File: src/rtl/rx_align_ctrl_if.sv
// Byte-stream bundle between the serial-to-parallel converter, the
// alignment controller and the downstream consumer.
//
// Strobe semantics: byte_in carries a new byte only in a cycle where
// byte_valid=1; there is no back-pressure. On the output side, data_out
// holds a new payload byte only in a cycle where valid_out=1, and slip
// is a one-cycle request to the converter. Consumers must ignore
// data_out whenever valid_out=0.
interface rx_align_ctrl_if;
  logic [7:0] byte_in;
  logic       byte_valid;
  logic       slip;
  logic       active;
  logic [7:0] data_out;
  logic       valid_out;
  logic [7:0] lock_loss_cnt;
  logic [1:0] state_dbg;

  modport slave (
    input  byte_in, byte_valid,
    output slip, active, data_out, valid_out, lock_loss_cnt, state_dbg
  );

  modport master (
    output byte_in, byte_valid,
    input  slip, active, data_out, valid_out, lock_loss_cnt, state_dbg
  );
endinterface

File: src/rtl/rx_align_ctrl.sv
// rx_align_ctrl: receive-side lane alignment controller (clk_4f domain).
// Hunts for COM, requests bit slips from the converter until bytes line
// up, declares the lane active after LOCK_COM consecutive COMs, then
// forwards payload bytes and drops lock after MAX_GAP bytes without COM.
// Optional feature macro: RX_ALIGN_STATS_EN enables the saturating
// lock-loss counter; without it lock_loss_cnt is tied to 8'h00.
// state_dbg exposes the FSM state (0=SEARCH, 1=LOCKING, 2=ACTIVE).
module rx_align_ctrl #(
  parameter logic [7:0] COM       = 8'hBC,
  parameter int         LOCK_COM  = 4,
  parameter int         SLIP_WAIT = 16,
  parameter int         MAX_GAP   = 64
) (
  input logic          clk_4f,
  input logic          reset,
  rx_align_ctrl_if.slave bus
);

  typedef enum logic [1:0] {
    SEARCH  = 2'd0,
    LOCKING = 2'd1,
    ACTIVE  = 2'd2
  } state_t;

  // Counter compare points: a slip / lock loss fires on the byte that
  // would bring gap_cnt to the limit, so the limit counts bytes exactly.
  localparam logic [3:0] LOCK_N    = 4'(LOCK_COM);
  localparam logic [7:0] SLIP_LAST = 8'(SLIP_WAIT - 1);
  localparam logic [7:0] GAP_LAST  = 8'(MAX_GAP - 1);

  state_t     state_q, state_d;
  logic [3:0] com_q, com_d;
  logic [7:0] gap_q, gap_d;
  logic [7:0] data_q, data_d;
  logic       slip_q, slip_d;
  logic       valid_q, valid_d;
  logic       active_q;
  logic       is_com;

  assign is_com = (bus.byte_in == COM);

  // Next-state and next-output logic; everything holds without byte_valid.
  always_comb begin
    state_d = state_q;
    com_d   = com_q;
    gap_d   = gap_q;
    data_d  = data_q;
    slip_d  = 1'b0;
    valid_d = 1'b0;
    if (bus.byte_valid) begin
      case (state_q)
        SEARCH: begin
          if (is_com) begin
            com_d   = 4'd1;
            gap_d   = 8'd0;
            state_d = (LOCK_N == 4'd1) ? ACTIVE : LOCKING;
          end else if (gap_q == SLIP_LAST) begin
            slip_d = 1'b1;
            gap_d  = 8'd0;
          end else begin
            gap_d = gap_q + 8'd1;
          end
        end
        LOCKING: begin
          if (is_com) begin
            if (com_q + 4'd1 == LOCK_N) begin
              state_d = ACTIVE;
              com_d   = 4'd0;
              gap_d   = 8'd0;
            end else begin
              com_d = com_q + 4'd1;
            end
          end else begin
            // Broken run: restart the hunt without charging a slip.
            state_d = SEARCH;
            com_d   = 4'd0;
            gap_d   = 8'd0;
          end
        end
        ACTIVE: begin
          if (is_com) begin
            gap_d = 8'd0;
          end else begin
            data_d  = bus.byte_in;
            valid_d = 1'b1;
            if (gap_q == GAP_LAST) begin
              state_d = SEARCH;
              com_d   = 4'd0;
              gap_d   = 8'd0;
            end else begin
              gap_d = gap_q + 8'd1;
            end
          end
        end
        default: begin
          state_d = SEARCH;
          com_d   = 4'd0;
          gap_d   = 8'd0;
        end
      endcase
    end
  end

  // State, counter and output registers with asynchronous reset.
  always_ff @(posedge clk_4f or posedge reset) begin
    if (reset) begin
      state_q  <= SEARCH;
      com_q    <= 4'd0;
      gap_q    <= 8'd0;
      data_q   <= 8'h00;
      slip_q   <= 1'b0;
      valid_q  <= 1'b0;
      active_q <= 1'b0;
    end else begin
      state_q  <= state_d;
      com_q    <= com_d;
      gap_q    <= gap_d;
      data_q   <= data_d;
      slip_q   <= slip_d;
      valid_q  <= valid_d;
      active_q <= (state_d == ACTIVE);
    end
  end

`ifdef RX_ALIGN_STATS_EN
  logic [7:0] loss_q;

  // Count ACTIVE->SEARCH transitions, saturating at 8'hFF.
  always_ff @(posedge clk_4f or posedge reset) begin
    if (reset) begin
      loss_q <= 8'h00;
    end else if (state_q == ACTIVE && state_d == SEARCH && loss_q != 8'hFF) begin
      loss_q <= loss_q + 8'd1;
    end
  end

  assign bus.lock_loss_cnt = loss_q;
`else
  assign bus.lock_loss_cnt = 8'h00;
`endif

  assign bus.slip      = slip_q;
  assign bus.active    = active_q;
  assign bus.data_out  = data_q;
  assign bus.valid_out = valid_q;
  assign bus.state_dbg = state_q;

endmodule

File: src/flat_wrapper.sv
// flat-port wrapper written by rule: the top's interface ports become plain ports
module rx_align_ctrl_flat 
#(
  parameter logic [7:0] COM       = 8'hBC,
  parameter int         LOCK_COM  = 4,
  parameter int         SLIP_WAIT = 16,
  parameter int         MAX_GAP   = 64
)
  (clk_4f, reset, bus_byte_in, bus_byte_valid, bus_slip, bus_active, bus_data_out, bus_valid_out, bus_lock_loss_cnt, bus_state_dbg);
  rx_align_ctrl_if bus_i ();
  input logic clk_4f;
  input logic reset;
  input wire logic [$bits(bus_i.byte_in)-1:0] bus_byte_in;
  input wire logic [$bits(bus_i.byte_valid)-1:0] bus_byte_valid;
  output wire logic [$bits(bus_i.slip)-1:0] bus_slip;
  output wire logic [$bits(bus_i.active)-1:0] bus_active;
  output wire logic [$bits(bus_i.data_out)-1:0] bus_data_out;
  output wire logic [$bits(bus_i.valid_out)-1:0] bus_valid_out;
  output wire logic [$bits(bus_i.lock_loss_cnt)-1:0] bus_lock_loss_cnt;
  output wire logic [$bits(bus_i.state_dbg)-1:0] bus_state_dbg;
  assign bus_i.byte_in = bus_byte_in;
  assign bus_i.byte_valid = bus_byte_valid;
  assign bus_slip = bus_i.slip;
  assign bus_active = bus_i.active;
  assign bus_data_out = bus_i.data_out;
  assign bus_valid_out = bus_i.valid_out;
  assign bus_lock_loss_cnt = bus_i.lock_loss_cnt;
  assign bus_state_dbg = bus_i.state_dbg;
  rx_align_ctrl #(.COM(COM), .LOCK_COM(LOCK_COM), .SLIP_WAIT(SLIP_WAIT), .MAX_GAP(MAX_GAP)) u_core (.clk_4f(clk_4f), .reset(reset), .bus(bus_i));
endmodule
File: config.mk
export PLATFORM = asap7
export DESIGN_NAME = rx_align_ctrl_flat
export DESIGN_NICKNAME = d
export VERILOG_FILES = /design/src/rtl/rx_align_ctrl_if.sv /design/src/rtl/rx_align_ctrl.sv /design/src/flat_wrapper.sv
export SDC_FILE = /design/constraint.sdc
export NUM_CORES = 1
export LEC_CHECK = 0
export ABC_AREA = 0
export BUFFER_PORTS_ARGS = -buffer_cell BUFx2_ASAP7_75t_R
export CAP_MARGIN = 25
export CORE_UTILIZATION = 62
export CORNER = BC
export CTS_BUF_LIST = BUFx8_ASAP7_75t_R
export CTS_CLUSTER_SIZE = 8
export DETAILED_ROUTE_END_ITERATION = 12
export GPL_TIMING_DRIVEN = 0
export PLACE_DENSITY = 0.94
export SETUP_SLACK_MARGIN = 10.0
export SLEW_MARGIN = 5
export SYNTH_ARGS = -nofsm -noshare
export SYNTH_HDL_FRONTEND = slang
export SYNTH_SLANG_ARGS = --single-unit
File: constraint.sdc
# times in ps, capacitances in fF
create_clock -name clk_4f -period 280 [get_ports clk_4f]
set_input_delay 42 -clock clk_4f [delete_from_list [all_inputs] [get_ports clk_4f]]
set_output_delay 42 -clock clk_4f [all_outputs]
set_load 2 [all_outputs]
==> metrics.md, run 1 <==
| Metric | Value |
|---|---|
| TNS Setup | 0 ps |
| Reg2Reg Depth | 5 |
| PortBufs | 22 |
| Worst hold path depth | 2 |
| Rows | 21 |
| Hold crit path type | primary input to flop |
| Vias/cell | 6.16 |
| Most frequent cell after synthesis | INVx1 |
| Clock sink count | 25 |
| Max-slew headroom | 52.1% |
| Min Clock Period, post-route | 201 ps |
| Startpoint Class | flop |
| Most used DFF post-synth | DFFASRHQNx1 |
| Drt pass-1 iters | 2 |
| CP max stage cell | DFFASRHQNx1 |
| Ratio of final minimum period to clock period | 71.6% |
| Distinct cells, synth | 33 |
| Vias in the first global route | 1532 |
| Cts hold-fix bufs | 0 |
| CTS tree | done |
| Die Span Y | 7.93 microns |
| Post-synthesis cell count | 165 |
| Leak | 13.1 nW |
| N_diodes | 0 |
| Seq/Total Area, Yosys | 43.4% |
| Routed length per instance | 1.58 microns |
| Syn Area/Cell | 0.132 sq um |
| Outcome | finished, final reports clean |
| Fin. Hold Viols | 0 |
| Hold Crit Start | bus_byte_in[5] |
| Worst hold endpoint | u_core.bus.data_out[5] |
| Antenna viol nets, final | 0 |
| Fmax | 4990 MHz |
| Fraction of registers with async set/reset | 100% |
| Worst EP arrival | 232 ps |
| Core Box Area | 33.4 sq um |
| Reg-to-Reg End | u_core.com_q[0] |
| Crit path max fanout | 5 |
| Final Util | 79.7% |
| Synth Cell Area | 21.8 sq um |
| RSZ-0062 raised after global routing | false |
| Share of layout cells above drive strength 1 | 32.9% |
| #FFs+latches synth | 25 |
| Endpoints failing setup | 0 |
| Clock skew | 2.06 ps |
| Critical Path RT | 311 ps |
| YS warnings | 1 |
| PwrDens | 13000 nW/um^2 |
| Yosys top cell area share | 43.4% |
| Leading area contributor after synthesis | DFFASRHQNx1 |
| Initial core utilization | 65.4% |
| Reg2reg setup slack | 79 ps |
| Crit path cell chain | OR4x1 > OR3x1 > OA211x2 > OA21x2 > OR3x2 |
| Worst-Margin Slew | 153 ps |
| Max cap viols | 0 |
| CTS-repair resized insts | 0 |
| DRC violation count after routing | 0 |
| Synth cell count leaders | INVx1, DFFASRHQNx1, NAND2x1 |
| Via count | 1626 |
| Pin count of the biggest net entering global routing | 26 |
| Max IR drop VDD | 7330 uV |
| Die area | 62.9 sq um |
| Final Max Tran Viols | 0 |
| Initial DRC Count | 16 |
| Htree depth | 1 |
| Clk root buf | BUFx8 |
| First-pass GRT wire length | 684 microns |
| Final nets | 234 |
| Worst-skew pair later-pin latency | 35 ps |
| Die width | 7.93 microns |
| Total global-route track usage | 8.76% |
| CP endpoint kind | flop |
| Routed wire length | 418 microns |
| Placer congestion estimate | 0.516 |
| Number of setup buffers added after CTS | 0 |
| Layout area overhead | 22.0% |
| CP Class | flop to flop |
| Hold WS | 22.0 ps |
| Hpwl dp | 327 microns |
| CTS max path bufs | 2 |
| Area contributors post-synth | DFFASRHQNx1, NAND2x1, INVx1 |
| Max stage delay on crit path | 56 ps |
| Ports | 32 |
| Grt ovf | 0 |
| Reg-to-reg startpoint | u_core.gap_q[0] |
| Total CTS buffers | 3 |
| Clock slew at reported path FFs | 14 ps |
## how the worst max path moves through the flow
stage               slack (ps)            start  cells after the start                     end
global placement            77   bus_byte_in[7]                      8  u_core.bus.data_out[0]
global route                77  u_core.gap_q[2]                      5         u_core.com_q[3]
detailed placement          75   bus_byte_in[7]                      8  u_core.bus.data_out[0]
floorplan                   93   bus_byte_valid                      7  u_core.bus.data_out[0]
CTS                         81  u_core.gap_q[0]                      5         u_core.com_q[0]
finish                      79  u_core.gap_q[0]                      5         u_core.com_q[0]
## cells in the final DEF (no fill, tap or decap), types with 2 or more instances in the layout
master,instances
BUFx2,32
INVx1,26
DFFASRHQNx1,25
TIEHIx1,25
NAND2x1,15
OA21x2,11
AND3x1,10
AO21x1,8
TIELOx1,8
AND2x2,6
OR3x1,6
AND4x1,6
NOR2x1,3
OR2x2,3
OR3x2,3
NOR3x1,3
OR4x1,3
AOI21x1,3
OA211x2,3
BUFx8,3
INVx2,2
OR5x1,2
AND5x1,2
OAI21x1,2
BUFx3,2
## area by class of cell
type	count	area, sq um
timing repair buffer	22	1.60
tie	33	1.44
clock inverter	1	0.0875
clock buffer	3	0.525
tap	42	1.22
fill	160	6.77
buffer	13	1.05
sequential	25	9.48
inverter	28	1.25
multi-input combinational	97	9.94
## logic make-up after synthesis
group                  synth area share (%)
buffers and inverters                  10.6
AOI/OAI and AO/OA                      16.7
DFF                                    43.4
and+or+nand+nor                        28.9
other                                 0.401
## per-layer routing
metal,up-vias,global-route usage [%],routed length [microns]
M4,25,2.07,42
M1,628,-,-
M7,-,0,0
M5,0,3.93,20
M6,0,0,0
M2,835,17.7,131
M3,138,19.1,223
## worst max-delay path: cells and delay by family (launching register included)
family	cells	cell delay [ps]
flops	1	56
simple gates	3	89
compound gates	2	50
## sequential cells by signal, indices dropped and copies added, names as in the netlist
name                  count
u_core.com_q              4
u_core.gap_q              8
u_core.bus.active         1
u_core.bus.state_dbg      2
u_core.bus.slip           1
u_core.bus.valid_out      1
u_core.bus.data_out       8
## per-stage QoR
stage	instances	instance area, sq um	worst slack, ps	power [mW]
after global routing	264	26.6	77.2	0.356
after global placement	260	26.0	77.0	0.249
after CTS	264	26.6	81.3	0.347
final	264	26.6	79.5	0.347
after detailed placement	260	26.0	74.8	0.252
after floorplan	196	23.2	93.3	0.225
## where the power goes
| group | switching (mW) | internal (mW) | total [mW] |
|---|---|---|---|
| clock network | 0.0452 | 0.0510 | 0.0962 |
| registers | 0.0201 | 0.127 | 0.147 |
| logic | 0.0533 | 0.0496 | 0.103 |
| total | 0.119 | 0.228 | 0.347 |
No activity file was read; power rests on OpenSTA's default activity.
==> run 2: changes to the inputs <==
--- a/config.mk
+++ b/config.mk
@@ -8,13 +8,13 @@
 export ABC_AREA = 0
 export BUFFER_PORTS_ARGS = -buffer_cell BUFx2_ASAP7_75t_R
 export CAP_MARGIN = 25
-export CORE_UTILIZATION = 62
+export CORE_UTILIZATION = 52
 export CORNER = BC
 export CTS_BUF_LIST = BUFx8_ASAP7_75t_R
 export CTS_CLUSTER_SIZE = 8
 export DETAILED_ROUTE_END_ITERATION = 12
 export GPL_TIMING_DRIVEN = 0
-export PLACE_DENSITY = 0.94
+export PLACE_DENSITY = 0.85
 export SETUP_SLACK_MARGIN = 10.0
 export SLEW_MARGIN = 5
 export SYNTH_ARGS = -nofsm -noshare
==> constraint.sdc (replaced) <==
# times in ps, capacitances in fF
create_clock -name clk_4f -period 180 [get_ports clk_4f]
set_input_delay 27 -clock clk_4f [delete_from_list [all_inputs] [get_ports clk_4f]]
set_output_delay 27 -clock clk_4f [all_outputs]
set_load 2 [all_outputs]
==> metrics.md, run 2 (synthesis gave the netlist of run 1 again) <==
| Metric | Value |
|---|---|
| Htree depth | 1 |
| Placed Area | 26.3 sq um |
| Share of layout cells above drive strength 1 | 37.5% |
| Die width | 8.48 microns |
| Vias in the first global route | 1578 |
| CP max stage cell | DFFASRHQNx1 |
| Startpoint Class | flop |
| Endpoints failing setup | 2 |
| CP Class | flop to flop |
| CTS max path bufs | 2 |
| DRC violation count after routing | 0 |
| Most common cell after layout, fill and taps aside | BUFx2 |
| Design area | 28.2 sq um |
| Routed wire length | 397 microns |
| Die area | 71.8 sq um |
| PwrDens | 19600 nW/um^2 |
| Leak | 15.0 nW |
| Drt pass-1 iters | 3 |
| Highest-count cells in the layout ignoring fill and taps | BUFx2, INVx1, DFFASRHQNx1, TIEHIx1, NAND2x1 |
| Hpwl dp | 297 microns |
| Fmax | 5480 MHz |
| Layout area overhead | 29.3% |
| Antenna viol nets, final | 0 |
| Outcome | finished, violations left |
| Initial DRC Count | 38 |
| CTS tree | done |
| Worst-skew pair later-pin latency | 35 ps |
| Placer congestion estimate | 0.496 |
| Fillers | 213 |
| Clock skew | 1.93 ps |
| Ratio of final minimum period to clock period | 101% |
| Via count | 1641 |
| First-pass GRT wire length | 670 microns |
| Fin. Hold Viols | 0 |
| N_diodes | 0 |
| PortBufs | 22 |
| Max IR drop VDD | 8020 uV |
| Failing checks | setup timing |
| Max cap viols | 0 |
| Crit path max fanout | 5 |
| Layout Cells excl Fill | 278 |
| Core Box Area | 39.9 sq um |
| Die Span Y | 8.48 microns |
| CP endpoint kind | flop |
| Routed length per instance | 1.43 microns |
| Total CTS buffers | 3 |
| Grt ovf | 0 |
| Rows | 23 |
| Worst EP arrival | 213 ps |
| Min Clock Period, post-route | 183 ps |
| Total global-route track usage | 7.37% |
| Clk root buf | BUFx8 |
| Max stage delay on crit path | 44 ps |
| Ports | 32 |
| Critical Path RT | 211 ps |
| Clock sink count | 25 |
| Initial core utilization | 54.7% |
| Setup ws final | -2.62 ps |
| Clock slew at reported path FFs | 13 ps |
| Crit path cell chain | OR4x1 > OR3x1 > OA211x2 > OA21x2 > OR3x2 |
| Hold crit path type | primary input to flop |
| Worst-Margin Slew | 151 ps |
| Dpl cells | 264 |
| Pin count of the biggest net entering global routing | 26 |
| Final Max Tran Viols | 0 |
| RSZ-0062 raised after global routing | true |
| Final nets | 244 |
| Vias/cell | 5.90 |
| Max-slew headroom | 52.7% |
[run 2: metal layers]
metal  GRT usage [%]  wire length [microns]  up-vias
M1                 -                      -      647
M2              16.2                    146      882
M3              15.1                    200       88
M4              1.61                     30       24
M5              3.06                     20        0
M6                 0                      0        0
M7                 0                      0        -
[run 2: through the flow]
| step | power (mW) | worst slack (ps) | utilization [%] | TNS (ps) | hold slack, ps |
|---|---|---|---|---|---|
| after floorplan | 0.353 | -4.26 | - | -8.37 | 31.9 |
| after detailed placement | 0.394 | -13.1 | 66.0 | -74.7 | 42.5 |
| after CTS | 0.550 | 0.0572 | 69.5 | 0 | 7.62 |
| after global routing | 0.570 | -5.63 | 70.7 | -12.4 | 7.25 |
| final | 0.551 | -2.62 | 70.7 | -4.08 | 7.97 |
| after global placement | 0.392 | -13.0 | 66.0 | -71.7 | 42.3 |
[run 2: worst paths after layout]
check / startpoint / slack (ps) / end / cells after the start
setup / recovery: u_core.gap_q[2] / -3 / u_core.com_q[0] / 5
hold / removal: bus_byte_in[1] / 8 / u_core.bus.data_out[1] / 2
setup reg to reg: u_core.gap_q[2] / -3 / u_core.com_q[0] / 5
hold reg to reg: u_core.gap_q[7] / 42 / u_core.gap_q[7] / 1
max in group asynchronous: reset / 128 / u_core.gap_q[7] / 2
min in group asynchronous: reset / 29 / u_core.bus.data_out[7] / 2
[run 2: area by class of cell]
cell class	instances	area, sq um	area share [%]
sequential	25	9.48	33.6
timing repair buffer	32	2.48	8.79
multi-input combinational	97	10.2	36.3
clock inverter	1	0.0583	0.207
tie	33	1.44	5.12
tap	46	1.34	4.76
buffer	13	1.36	4.81
clock buffer	3	0.525	1.86
inverter	28	1.27	4.50
[run 2: power by group]
part | total (mW) | switching (mW) | internal (mW) | leakage (nW)
combinational | 0.188 | 0.0959 | 0.0924 | 11.7
sequential | 0.221 | 0.0231 | 0.198 | 2.78
clock | 0.142 | 0.0643 | 0.0777 | 0.489
total | 0.551 | 0.183 | 0.368 | 15.0
[run 2: critical path, delay by kind of cell (launching register included)]
| kind | cells | cell delay [ps] |
|---|---|---|
| AOI/OAI and AO/OA | 2 | 49 |
| DFF | 1 | 44 |
| and+or+nand+nor | 3 | 84 |
[run 2: timing repair]
item	CTS	global route
setup endpoints to repair	14	14
resized for setup	4	3
pin swaps	4	8
setup buffers	7	3
hold buffers	0	0
==> run 3: changes to the inputs <==
--- a/config.mk
+++ b/config.mk
@@ -8,13 +8,12 @@
 export ABC_AREA = 0
 export BUFFER_PORTS_ARGS = -buffer_cell BUFx2_ASAP7_75t_R
 export CAP_MARGIN = 25
-export CORE_UTILIZATION = 52
+export CORE_UTILIZATION = 30
 export CORNER = BC
-export CTS_BUF_LIST = BUFx8_ASAP7_75t_R
 export CTS_CLUSTER_SIZE = 8
 export DETAILED_ROUTE_END_ITERATION = 12
 export GPL_TIMING_DRIVEN = 0
-export PLACE_DENSITY = 0.85
+export PLACE_DENSITY = 0.57
 export SETUP_SLACK_MARGIN = 10.0
 export SLEW_MARGIN = 5
 export SYNTH_ARGS = -nofsm -noshare
==> metrics.md, run 3 (synthesis gave the netlist of run 1 again) <==
| Metric | Value |
|---|---|
| CP Class | flop to flop |
| Max-slew headroom | 50.9% |
| Highest metal used | M5 |
| Max cap viols | 0 |
| Psw | 0.188 mW |
| Cts hold-fix bufs | 0 |
| Routed length per instance | 1.40 microns |
| Most common cell after layout, fill and taps aside | BUFx2 |
| Outcome | finished, violations left |
| Die width | 10.5 microns |
| Drt pass-1 iters | 3 |
| Grt ovf | 0 |
| Reg-to-Reg End | u_core.com_q[0] |
| Total CTS buffers | 3 |
| Total stage count of the critical path | 5 |
| Antenna viol nets, final | 0 |
| Placer congestion estimate | 0.503 |
| Crit path max fanout | 5 |
| Via count | 1655 |
| Delay-heaviest family, CP | simple AND/OR/NAND/NOR gates |
| Ratio of final minimum period to clock period | 104% |
| Highest-count cells in the layout ignoring fill and taps | BUFx2, INVx1, DFFASRHQNx1, TIEHIx1, BUFx3 |
| Hold crit path type | primary input to flop |
| Wl on M2 | 167 microns |
| Clock sink count | 25 |
| Crit path launch | u_core.gap_q[2] |
| Core Box Area | 71.0 sq um |
| Die area | 111 sq um |
| Htree depth | 1 |
| Worst-skew pair later-pin latency | 38 ps |
| Clock slew at reported path FFs | 33 ps |
| CP endpoint | u_core.com_q[0] |
| PwrDens | 18900 nW/um^2 |
| N_diodes | 0 |
| CTS max path bufs | 2 |
| Failing checks | setup timing |
| M4 routed WL | 31 microns |
| Clk root buf | BUFx2 |
| Hpwl dp | 306 microns |
| Fin. Hold Viols | 0 |
| Routed wl M3 | 197 microns |
| Leak | 15.8 nW |
| Fmax | 5340 MHz |
| Reg-to-reg startpoint | u_core.gap_q[2] |
| Worst-Margin Slew | 157 ps |
| Max stage delay on crit path | 49 ps |
| Initial core utilization | 30.7% |
| Combinational share of power | 36.7% |
| Ports | 32 |
| First-pass GRT wire length | 689 microns |
| CP endpoint kind | flop |
| Dpl cells | 280 |
| RSZ-0062 raised after global routing | true |
| CTS tree | done |
| P_int | 0.364 mW |
| Seq pwr share | 40.4% |
| DRC violation count after routing | 0 |
| Vias in the first global route | 1556 |
| Rows | 31 |
| PortBufs | 22 |
| Reg2reg setup slack | -7 ps |
| Vias/cell | 5.50 |
| Share of layout cells above drive strength 1 | 39.7% |
| Pin count of the biggest net entering global routing | 26 |
| Sw frac | 34.0% |
| Max IR drop VDD | 4250 uV |
| Layout area overhead | 34.0% |
| Setup ws final | -7.24 ps |
| Layout Cells excl Fill | 301 |
| Routed wire length | 420 microns |
| Endpoints failing setup | 4 |
| Die Span Y | 10.5 microns |
| Min Clock Period, post-route | 187 ps |
| Critical Path RT | 215 ps |
| Clock skew | 4.24 ps |
| TNS Setup | -12.2 ps |
| Final Max Tran Viols | 0 |
| Clock share of power | 22.9% |
| Startpoint Class | flop |
| CP Buf/Inv Count | 0 |
| Initial DRC Count | 23 |
| Total global-route track usage | 4.84% |
| Crit path cell chain | OR4x1 > OR3x1 > OA211x2 > OA21x2 > OR3x2 |
| CP max stage cell | DFFASRHQNx1 |
| Final nets | 251 |
| Worst EP arrival | 222 ps |
| Reg2Reg Depth | 5 |
| Fillers | 392 |
==> run 3: changes by cell type in the layout (fill, tap and decap cells not counted), sizes merged <==
cell  delta
BUF      +8
INV      -1
==> run 3: layout make-up <==
| type | count | area, sq um | share of cell area, % |
|---|---|---|---|
| multi-input combinational | 97 | 10.2 | 35.1 |
| sequential | 25 | 9.48 | 32.4 |
| timing repair buffer | 39 | 3.19 | 10.9 |
| tap | 62 | 1.81 | 6.18 |
| tie | 33 | 1.44 | 4.94 |
| buffer | 13 | 1.36 | 4.64 |
| inverter | 28 | 1.25 | 4.29 |
| clock buffer | 4 | 0.452 | 1.55 |
==> run 3: timing repair <==
item	4_1_cts	5_1_grt
endpoints found under the setup margin	14	14
pin swaps	4	8
gates resized for setup	2	8
cloned	0	1
setup buffers	5	11
==> run 3: worst register-to-register path, stage by stage, from the launching register on <==
cell and delay (ps):
DFFASRHQNx1 49, OR4x1 36, OR3x1 26, OA211x2 30
OA21x2 21, OR3x2 22
==> run 3: metrics by stage <==
| stage | power [mW] | utilization, % | area, sq um | setup WS [ps] | hold slack [ps] |
|---|---|---|---|---|---|
| 3_3_place_gp | 0.394 | 37.8 | 26.8 | -15.2 | 43.1 |
| 6_report | 0.552 | 41.2 | 29.2 | -7.24 | 2.41 |
| 2_1_floorplan | 0.353 | - | 23.4 | -4.26 | 31.9 |
| 3_5_place_dp | 0.394 | 37.8 | 26.8 | -14.5 | 42.8 |
| 4_1_cts | 0.534 | 39.1 | 27.8 | -6.90 | 1.69 |
| 5_1_grt | 0.572 | 41.2 | 29.2 | -8.16 | 0.912 |
==> run 3: how the worst min path moves through the flow <==
| stage | startpoint | endpoint | slack (ps) | cells past startpoint |
|---|---|---|---|---|
| after global routing | bus_byte_in[2] | u_core.bus.data_out[2] | 0.9 | 2 |
| after CTS | bus_byte_in[2] | u_core.bus.data_out[2] | 2 | 2 |
| final | bus_byte_in[2] | u_core.bus.data_out[2] | 2 | 2 |
| after detailed placement | u_core.gap_q[7] | u_core.gap_q[7] | 43 | 1 |
| after floorplan | bus_byte_in[0] | u_core.bus.data_out[0] | 32 | 1 |
| after global placement | u_core.gap_q[7] | u_core.gap_q[7] | 43 | 1 |
==> run 3: power by group through the flow <==
stage | clock network [mW] | registers, mW | logic [mW]
final | 0.126 | 0.223 | 0.203
after global routing | 0.134 | 0.225 | 0.213
after detailed placement | 0 | 0.232 | 0.162
after floorplan | 0 | 0.228 | 0.125
after CTS | 0.130 | 0.220 | 0.185
after global placement | 0 | 0.231 | 0.163
==> run 3: layer usage <==
metal  global-route usage [%]  vias to the layer above
M7                          0                        -
M6                          0                        0
M5                       2.18                        0
M4                       1.95                       26
M3                       9.44                       74
M2                       10.1                      893
M1                          -                      662
